### src/rtl/alu_mul_sequencer.sv
// Multi-cycle shift-add multiplier for the EX stage: latches operands on a MUL_OP issue,
// stalls the pipeline and iterates one multiplier bit per cycle. Optional macro: MUL_EARLY_TERM_EN.
module alu_mul_sequencer #(
   parameter int          WIDTH  = 32,
   parameter logic [2:0]  MUL_OP = 3'b111
) (
   input  logic             clk_i,
   input  logic             rst_i,
   input  logic             start_i,
   input  logic [2:0]       ALUCtrl_i,
   input  logic             flush_i,
   input  logic [WIDTH-1:0] data1_i,
   input  logic [WIDTH-1:0] data2_i,
   output logic             stall_o,
   output logic             busy_o,
   output logic             done_o,
   output logic [WIDTH-1:0] result_o
);

   localparam int CNT_W = (WIDTH > 1) ? $clog2(WIDTH) : 1;

   typedef enum logic [1:0] {
      IDLE = 2'b00,
      BUSY = 2'b01,
      DONE = 2'b10
   } state_e;

   state_e             state_q, state_d;
   logic [WIDTH-1:0]   mcand_q, mcand_d;
   logic [WIDTH-1:0]   mplier_q, mplier_d;
   logic [WIDTH-1:0]   acc_q, acc_d;
   logic [CNT_W-1:0]   cnt_q, cnt_d;
   logic [WIDTH-1:0]   result_q, result_d;

   logic               accept;
   logic               last_iter;
   logic [WIDTH-1:0]   acc_upd;
   logic [WIDTH-1:0]   mplier_upd;

   assign accept     = (state_q == IDLE) & start_i & (ALUCtrl_i == MUL_OP) & ~flush_i;
   assign acc_upd    = mplier_q[0] ? (acc_q + mcand_q) : acc_q;
   assign mplier_upd = mplier_q >> 1;

`ifdef MUL_EARLY_TERM_EN
   // Stop as soon as no set multiplier bits remain to be consumed.
   assign last_iter = (cnt_q == CNT_W'(WIDTH - 1)) | (mplier_upd == '0);
`else
   assign last_iter = (cnt_q == CNT_W'(WIDTH - 1));
`endif

   // NOTE: sequential state uses non-blocking (<=) so every flop samples pre-edge values.
   always_ff @(posedge clk_i or posedge rst_i) begin
      if (rst_i) begin
         state_q  <= IDLE;
         mcand_q  <= '0;
         mplier_q <= '0;
         acc_q    <= '0;
         cnt_q    <= '0;
         result_q <= '0;
      end else begin
         state_q  <= state_d;
         mcand_q  <= mcand_d;
         mplier_q <= mplier_d;
         acc_q    <= acc_d;
         cnt_q    <= cnt_d;
         result_q <= result_d;
      end
   end

   // NOTE: every comb output gets a default first so no path infers a latch.
   always_comb begin
      state_d = state_q;
      unique case (state_q)
         IDLE:    if (accept) state_d = BUSY;
         BUSY: begin
            if (flush_i)        state_d = IDLE;
            else if (last_iter) state_d = DONE;
         end
         DONE:    state_d = IDLE;
         default: state_d = IDLE;
      endcase
   end

   always_comb begin
      mcand_d  = mcand_q;
      mplier_d = mplier_q;
      acc_d    = acc_q;
      cnt_d    = cnt_q;
      result_d = result_q;
      if (accept) begin
         mcand_d  = data1_i;
         mplier_d = data2_i;
         acc_d    = '0;
         cnt_d    = '0;
      end else if ((state_q == BUSY) && !flush_i) begin
         mcand_d  = mcand_q << 1;
         mplier_d = mplier_upd;
         acc_d    = acc_upd;
         cnt_d    = cnt_q + CNT_W'(1);
         if (last_iter) result_d = acc_upd;
      end
   end

   // Outputs; stall is forced low while reset is held even if a multiply is being offered.
   always_comb begin
      busy_o   = (state_q == BUSY);
      done_o   = (state_q == DONE);
      stall_o  = ~rst_i & (accept | (state_q == BUSY));
      result_o = result_q;
   end

endmodule

### config.mk
export PLATFORM = asap7
export DESIGN_NAME = alu_mul_sequencer
export DESIGN_NICKNAME = d
export VERILOG_FILES = /design/src/rtl/alu_mul_sequencer.sv
export SDC_FILE = /design/constraint.sdc
export NUM_CORES = 1
export LEC_CHECK = 0
export ABC_AREA = 1
export BUFFER_PORTS_ARGS = -buffer_cell BUFx2_ASAP7_75t_R
export CORE_MARGIN = 1
export CORE_UTILIZATION = 45
export CORNER = WC
export CTS_BUF_LIST = BUFx8_ASAP7_75t_R
export DETAILED_ROUTE_END_ITERATION = 16
export PLACE_DENSITY = 0.65
export SYNTH_ARGS = -nofsm -noshare
export SYNTH_HDL_FRONTEND = slang
export SYNTH_SLANG_ARGS = --single-unit
### constraint.sdc
# times in ps, capacitances in fF
create_clock -name clk_i -period 1420 [get_ports clk_i]
set_input_delay 213 -clock clk_i [delete_from_list [all_inputs] [get_ports clk_i]]
set_output_delay 213 -clock clk_i [all_outputs]
set_load 2 [all_outputs]
==> results.toml, run 1 <==
[status]
outcome = "completed"

[route]
ant_nets = 0
drc = 0
vias = 10510
wire_per_inst_um = 2.142
drtPass1Iterations = 4
routed_via_density = 7.057
drtIter0Drc = 279
wl_mm = 3.190

[pwr]
intPower_mw = 0.2082
p_per_area_nw_per_um2 = 2314
vdd_ir_drop_max_mv = 0.7900
total_power_mw = 0.3776
p_seq_share_pct = 31.0
p_sw_mw = 0.1678
p_comb_share_pct = 49.8
p_leak_nw = 1577
swShare_pct = 44.43
power.clock.fraction_pct = 19.2

[setup_path]
cp_slowest_cell = "AND3x1"
crit_buf_inv = 5
max_stage_delay_ps = 140
start_kind = "input pin"
cp-end-kind = "flip-flop"
crit_type = "in2reg"
cp_cell_sequence = "BUFx2 > INVx1 > AND3x1 > BUFx3 > NAND2x1 > NOR2x1 > BUFx6f > INVx1 > NOR2x1 > AO21x1"
crit_path_max_fanout = 62
cp_data_required_time_ps = 1480
crit_family = "buffers and inverters"
arrival_ps = 920

[timing]
hold_viol = 0
worstMarginPinSlew_ps = 253.6
setup_slack_ps = 559.9
fin_skew_ps = 8.495
grt_setup_unrepaired = "no"
worst_slew_margin_rel_pct = 20.76
timing.fmax_ghz = 1.163
fin_crit_ps = 860.1
holdWs_ps = 85.00
finalSetupTns_ps = 0
period_share_pct = 60.57
setup_violations = 0
report.final.slew_viol_count = 0

[global_route]
grt_max_degree = 90
grt_first_pass_wirelength_mm = 5.014
grt_usage_pct = 9.829
overflow = 0
grt_pass1_vias = 9352

[floorplan]
die_w_um = 19.97
placementRows = 66
die_h_um = 19.97
dieArea_um2 = 398.7
start_util_pct = 45.47
io_pins = 106
core_um2 = 319.5

[clock_network]
cts.clk_slew.worst_paths_ps = 23
cts-htree-levels = 4
cts_made_buffers = 17
clock_path_buffers = 2
clock_sinks = 135
hold_buffers = 0
tritoncts = "built"
ctsResizeCount = 0
clkLatencyLatePin_ps = 94
cts-root-buf = "BUFx8"
cts_setup_buffers = 0

[placement]
dpl.hpwl_mm = 2.474
place.port_buffers = 105
dp_cells = 1457
postPlaceCellArea_um2 = 159.0
dp_slack_ps = 462.1
gp_congestion = 0.6034

[synthesis]
yosysSeqAreaShare_pct = 35.23
ys_seq_elements = 135
syn_inst = 1135
synthArstFlopShare_pct = 100.0
synthFlopType = "DFFASRHQNx1"
ys_types = 36
synth_warnings = 1
syn_avg_cell_area_um2 = 0.1280
syn-cell-area_um2 = 145.3

[finish]
finalInstanceArea_um2 = 163.2
drive_gt1_share_pct = 19.09
stdcell_count = 1489
final_util_pct = 51.07
nets = 1416
antenna_cells = 0
area_growth_pct = 12.31

[flow_run]
drv_cap = 0

[worst_hold_path]
hold_class = "reg2reg"
layout make-up:
cell class,count,area [um2]
tap,132,3.849
multi-input combinational,743,80.63
timing repair buffer,116,8.617
clock buffer,18,3.149
clock inverter,14,1.050
tie,135,5.905
inverter,196,8.792
sequential,135,51.18
fill,1746,156.3
power groups by stage:
stage | sequential, mW | clock, mW | combinational [mW]
floorplan | 0.113 | 0 | 0.174
global placement | 0.118 | 0 | 0.187
detailed placement | 0.119 | 0 | 0.188
CTS | 0.117 | 0.0737 | 0.188
global route | 0.119 | 0.0765 | 0.197
finish | 0.117 | 0.0725 | 0.188
routing by layer:
| layer | global-route usage (%) | wire (um) |
|---|---|---|
| M2 | 24.07 | 1252 |
| M3 | 19.31 | 1563 |
| M4 | 2.567 | 308 |
| M5 | 2.064 | 66 |
| M6 | 0 | 0 |
| M7 | 0 | 0 |
synthesized netlist by cell type, types with 2 or more instances:
library cell	count	area, um2
AND2x2	12	1.050
AND3x1	35	3.062
AO21x1	54	4.724
AO221x1	29	4.228
AO22x1	5	0.6561
AO32x1	39	4.549
AOI21x1	98	11.43
BUFx2	52	3.791
BUFx3	3	0.2624
BUFx6f	3	0.4374
DFFASRHQNx1	135	51.18
INVx1	189	8.267
INVx2	5	0.2916
INVx3	2	0.1458
MAJx2	11	1.443
NAND2x1	107	9.360
NAND2x2	10	1.458
NAND3x1	9	1.443
NOR2x1	150	13.12
NOR2x2	5	0.7290
OA21x2	11	1.123
OAI21x1	87	10.15
OAI22x1	10	1.458
OR3x1	10	0.8748
XNOR2x2	17	2.726
XOR2x2	37	5.934
cells in the final DEF (no fill, tap or decap):
master       instances
INVx1              189
NOR2x1             150
DFFASRHQNx1        135
TIEHIx1            135
BUFx2              113
NAND2x1            107
AOI21x1             98
OAI21x1             87
AO21x1              54
AO32x1              39
XOR2x2              37
AND3x1              35
AO221x1             29
BUFx8               18
XNOR2x2             17
AND2x2              12
OA21x2              11
MAJx2               11
NAND2x2             10
INVx2               10
OR3x1               10
OAI22x1             10
NAND3x1              9
NOR2x2               5
AO22x1               5
INVx3                4
INVx5                4
INVx4                2
BUFx6f               2
AND4x1               1
AOI22x1              1
NOR3x1               1
AND2x4               1
XOR2x1               1
AOI211x1             1
FAx1                 1
INVx6                1
BUFx3                1
registers in the layout, indices dropped and copies added, names as in the netlist:
signal and flops:
acc_q 32, mcand_q 32, mplier_q 32, result_o 32
cnt_q 5, state_q 2
cell families after synthesis:
family	count (synthesis)	share of synthesized area, %
adders and majority gates	12	1.134
xor gates and xnor gates	55	6.082
AOI/OAI and AO/OA	335	26.60
DFF	135	35.23
buffers and inverters	256	9.243
and+or+nand+nor	341	21.69
other	1	0.03011
path summary, 6_finish.rpt:
path / to / start / slack, ps / cells after the start
worst min register to register: cnt_q[2] / cnt_q[2] / 85 / 1
min in group asynchronous: mplier_q[14] / rst_i / 164 / 2
worst max-delay path: result_o[4] / flush_i / 560 / 10
worst max register to register: mcand_q[26] / state_q[1] / 688 / 7
worst min-delay path: cnt_q[2] / cnt_q[2] / 85 / 1
max in group asynchronous: acc_q[28] / rst_i / 1059 / 3
Note: power is estimated with default switching activity, not from simulation.
==> inputs of run 2 (changes only) <==
- PLACE_DENSITY: 0.65 -> 0.68
- clock period: 1420 -> 790 ps (I/O delays scaled with it)
==> run 2 against run 1 <==
Effect of this change:
- setup slack worse by 350 ps
- critical path depth up 1
- clock skew down 1.0 ps
- design area up 0.62%
- worst hold slack worse by 32 ps
- critical path type is now reg2reg
- highest routed layer unchanged
- sequential cell count unchanged
==> results.toml, run 2 (synthesis gave the netlist of run 1 again) <==
[setup_path]
arrival_ps = 628
ff2ff_path_depth = 11
rr_startpoint = "acc_q[1]"
start_kind = "flip-flop"
crit_path_max_fanout = 4
r2r_setup_slack_ps = 212
cp-end-kind = "flip-flop"
crit_type = "reg2reg"
r2r-end = "acc_q[16]"
cp_data_required_time_ps = 840

[clock_network]
ctsResizeCount = 0
cts_made_buffers = 17
cts_setup_buffers = 0
tritoncts = "built"
clock_sinks = 135
cts-root-buf = "BUFx8"
hold_buffers = 0
cts.clk_slew.worst_paths_ps = 27
clock_path_buffers = 2
cts-htree-levels = 4
clkLatencyLatePin_ps = 93

[route]
drc = 0
drtPass1Iterations = 3
routed_via_density = 7.056
wl_mm = 3.185
drtIter0Drc = 251
drt-m2-wl_mm = 1.192
vias = 10510
wire_per_inst_um = 2.138
wl_m4_um = 344
ant_nets = 0
routed-wl-m3_mm = 1.585

[global_route]
grt_pass1_vias = 9589
overflow = 0
grt_max_degree = 87
grt_first_pass_wirelength_mm = 5.017
grt_usage_pct = 9.801

[finish]
final_cell_mix = "187 x INVx1, 150 x NOR2x1, 135 x DFFASRHQNx1, 135 x TIEHIx1, 113 x BUFx2"
drive_gt1_share_pct = 19.29
final_util_pct = 51.39
stdcell_count = 1490
layout_commonest_cell = "INVx1"
nets = 1417
finalInstanceArea_um2 = 164.2
area_growth_pct = 13.01
antenna_cells = 0

[placement]
postPlaceCellArea_um2 = 159.1
dp_cells = 1458
gp_congestion = 0.5989
dpl.hpwl_mm = 2.467
dp_slack_ps = 161.8
place.port_buffers = 105

[floorplan]
dieArea_um2 = 398.7
core_um2 = 319.5
start_util_pct = 45.47
io_pins = 106
die_w_um = 19.97
placementRows = 66
die_h_um = 19.97

[status]
outcome = "completed"

[timing]
fin_skew_ps = 7.473
timing.fmax_ghz = 1.729
fin_crit_ps = 578.2
worstMarginPinSlew_ps = 293.7
grt_setup_unrepaired = "no"
finalSetupTns_ps = 0
report.final.slew_viol_count = 0
worst_slew_margin_rel_pct = 8.207
hold_viol = 0
period_share_pct = 73.19
setup_violations = 0
setup_slack_ps = 211.8

[worst_hold_path]
hold_depth = 2
worstHoldEndpoint = "mplier_q[5]"
min_from = "data2_i[5]"
hold_class = "in2reg"

[pwr]
p_leak_nw = 1587
p_per_area_nw_per_um2 = 4172
vdd_ir_drop_max_mv = 1.491

[flow_run]
drv_cap = 0
run 2: changes by cell type in the layout (fill, tap and decap cells not counted), sizes merged:
cell,change
CKINVDC,+3
INV,-2
run 2: critical path, cell delays in order, from the launching register on:
cell and delay [ps]:
DFFASRHQNx1 115, INVx1 50, FAx1 42, INVx1 29, NAND2x1 27, OAI21x1 44, AOI21x1 46, NOR2x1 36
NOR2x1 35, XOR2x2 56, AOI21x1 23, OAI22x1 31
run 2: stage by stage:
stage	power [mW]	hold slack, ps
after floorplan	0.5147	80.63
after global placement	0.5468	83.03
after detailed placement	0.5498	83.55
after CTS	0.6865	50.25
after global routing	0.7111	46.93
final	0.6849	53.04
run 2: cell type report:
type,count,area [um2]
flip-flops and latches,135,51.18
fillers,1732,155.3
tie cells,135,5.905
multi-input cells,743,80.63
inverters,196,8.806
well taps,132,3.849
clock buffers,17,2.974
repair buffers,117,8.763
clock inverters,15,2.070
run 2: report_power, final:
part | leakage, nW | switching, mW | internal, mW
Clock | 80.9 | 0.0709 | 0.0660
Combinational | 1220 | 0.196 | 0.139
Sequential | 284 | 0.0415 | 0.169
Total | 1590 | 0.309 | 0.374
run 2: worst max path at each step:
stage / startpoint / end / slack, ps / depth (start not counted)
2_1_floorplan: rst_i / stall_o / 124 / 2
6_report: acc_q[1] / acc_q[16] / 212 / 11
3_5_place_dp: flush_i / acc_q[16] / 162 / 8
5_1_grt: acc_q[1] / acc_q[16] / 190 / 11
3_3_place_gp: flush_i / acc_q[17] / 176 / 8
4_1_cts: acc_q[1] / acc_q[16] / 217 / 11
run 2: layer usage:
| metal | GRT usage [%] | up-vias | part of all wire, % |
|---|---|---|---|
| M5 | 1.893 | 0 | 2.0 |
| M6 | 0 | 0 | 0 |
| M7 | 0 | - | 0 |
| M2 | 23.16 | 5779 | 37 |
| M1 | - | 3997 | - |
| M3 | 19.92 | 659 | 50 |
| M4 | 2.770 | 79 | 11 |
==> inputs of run 3 (changes only) <==
- PLACE_DENSITY: 0.68 -> 0.65
- clock period: 790 -> 610 ps (I/O delays scaled with it)
==> run 3 against run 2 <==
Effect of this change:
- die area did not move
- maximum frequency up 4.3%
- clock-buffer cell count increased by 3
- clock skew up 0.39 ps
- largest cell class unchanged
- core utilization is 0.059 points higher
- highest routed layer unchanged
- clock power increased by 28%
- non-clock buffer count grew 7
- critical path depth is 1 higher
- combinational power rose by 30%
- critical path type unchanged
==> results.toml, run 3 (synthesis gave the netlist of run 1 again) <==
[route]
drt-m2-wl_mm = 1.236
wire_per_inst_um = 2.150
wl_m4_um = 307
wl_mm = 3.216
drtIter0Drc = 188
drc = 0
vias = 10470
routed-wl-m3_mm = 1.608
routed_via_density = 6.999
drtPass1Iterations = 4
ant_nets = 0

[setup_path]
crit_path_max_fanout = 5
crit_type = "reg2reg"
arrival_ps = 612
cp_data_required_time_ps = 668
rr_startpoint = "acc_q[1]"
cp-end-kind = "flip-flop"
start_kind = "flip-flop"
crit_start = "acc_q[1]"

[timing]
grt_setup_unrepaired = "no"
period_share_pct = 90.88
fin_crit_ps = 554.4
hold_viol = 0
worstMarginPinSlew_ps = 252.0
finalSetupTns_ps = 0
timing.fmax_ghz = 1.804
setup_slack_ps = 55.64
setup_violations = 0
fin_skew_ps = 7.859
worst_slew_margin_rel_pct = 21.25
report.final.slew_viol_count = 0

[clock_network]
clock_sinks = 135
cts_setup_buffers = 0
tritoncts = "built"
cts-htree-levels = 4
clock_path_buffers = 2
ctsResizeCount = 0
hold_buffers = 0
cts-root-buf = "BUFx8"
cts.clk_slew.worst_paths_ps = 26
cts_made_buffers = 17
clkLatencyLatePin_ps = 94

[pwr]
p_per_area_nw_per_um2 = 5390
p_leak_nw = 1607
vdd_ir_drop_max_mv = 1.802

[finish]
final_cell_mix = "188 x INVx1, 150 x NOR2x1, 135 x DFFASRHQNx1, 135 x TIEHIx1, 115 x BUFx2"
fillers = 1814
nets = 1424
antenna_cells = 0
final_util_pct = 51.45
layout_commonest_cell = "INVx1"
drive_gt1_share_pct = 19.57
area_growth_pct = 13.14

[global_route]
overflow = 0
grt_use_m4_pct = 3.165
grt_usage_pct = 9.864
globalRoutem2Util_pct = 22.76
grt_pass1_vias = 9753
m3_usage_pct = 20.18
global_route.peak_usage_layer = "M2"
grt_max_degree = 52
grt_first_pass_wirelength_mm = 5.049

[placement]
dp_slack_ps = 56.79
place.port_buffers = 105
gp_congestion = 0.6169
dpl.hpwl_mm = 2.543

[worst_hold_path]
hold_class = "in2reg"
min_from = "data2_i[5]"

[floorplan]
die_h_um = 19.97
start_util_pct = 45.47
die_w_um = 19.97
placementRows = 66
core_um2 = 319.5
io_pins = 106
dieArea_um2 = 398.7

[flow_run]
drv_cap = 0

[status]
outcome = "completed"
## run 3: cell count changes in the layout (fill, tap and decap cells not counted), moves of 2 or more
cell,before,now
BUFx2,113,115
INVx3,4,7
BUFx3,0,5
BUFx8,17,20
INVx2,8,6
INVx6,3,1
## run 3: final cells by class
class                           count  area (um2)  share of cell area (%)
Clock buffer                       20       3.499                   2.129
Clock inverter                     11       1.123                  0.6830
Inverter                          196       8.806                   5.358
Multi-Input combinational cell    743       80.63                   49.06
Sequential cell                   135       51.18                   31.14
Tap cell                          132       3.849                   2.342
Tie cell                          135       5.905                   3.593
Timing Repair Buffer              124       9.375                   5.704
## run 3: power by group
part	switching [mW]	internal, mW	total [mW]
Clock	0.0831	0.0933	0.176
Combinational	0.254	0.181	0.437
Sequential	0.0530	0.220	0.273
Total	0.391	0.494	0.886
## run 3: path summary, 6_finish.rpt
kind,to,depth (start not counted),slack (ps)
max in group asynchronous,acc_q[9],3,380
setup / recovery,acc_q[26],12,56
setup reg to reg,acc_q[26],12,56
hold / removal,mplier_q[5],2,25
hold reg to reg,cnt_q[2],1,85
min in group asynchronous,mplier_q[12],2,28
## run 3: worst max-delay path, cell delays in order (launching register included)
cell and delay, ps:
DFFASRHQNx1 108, INVx1 45, FAx1 45, INVx1 30, NAND2x1 37, NOR2x1 24
OAI21x1 48, OAI21x1 51, NAND2x1 39, NAND3x1 19, NAND2x1 23, AOI21x1 22
OAI21x1 27
## run 3: routing by layer
| layer | part of all wire [%] | vias to the layer above |
|---|---|---|
| M2 | 38 | 5866 |
| M7 | 0 | - |
| M4 | 9.5 | 74 |
| M1 | - | 4010 |
| M3 | 50 | 521 |
| M5 | 2.0 | 0 |
| M6 | 0 | 0 |
## run 3: per-stage QoR
step / cell area [um2] / std cells / hold WS [ps] / total power [mW]
3_5_place_dp: 159.7 / 1465 / 84.50 / 0.7123
2_1_floorplan: 151.2 / 1269 / 80.63 / 0.6660
5_1_grt: 164.4 / 1496 / 19.37 / 0.9200
4_1_cts: 164.4 / 1496 / 21.60 / 0.8884
6_report: 164.4 / 1496 / 25.13 / 0.8859
3_3_place_gp: 159.7 / 1465 / 83.61 / 0.7092
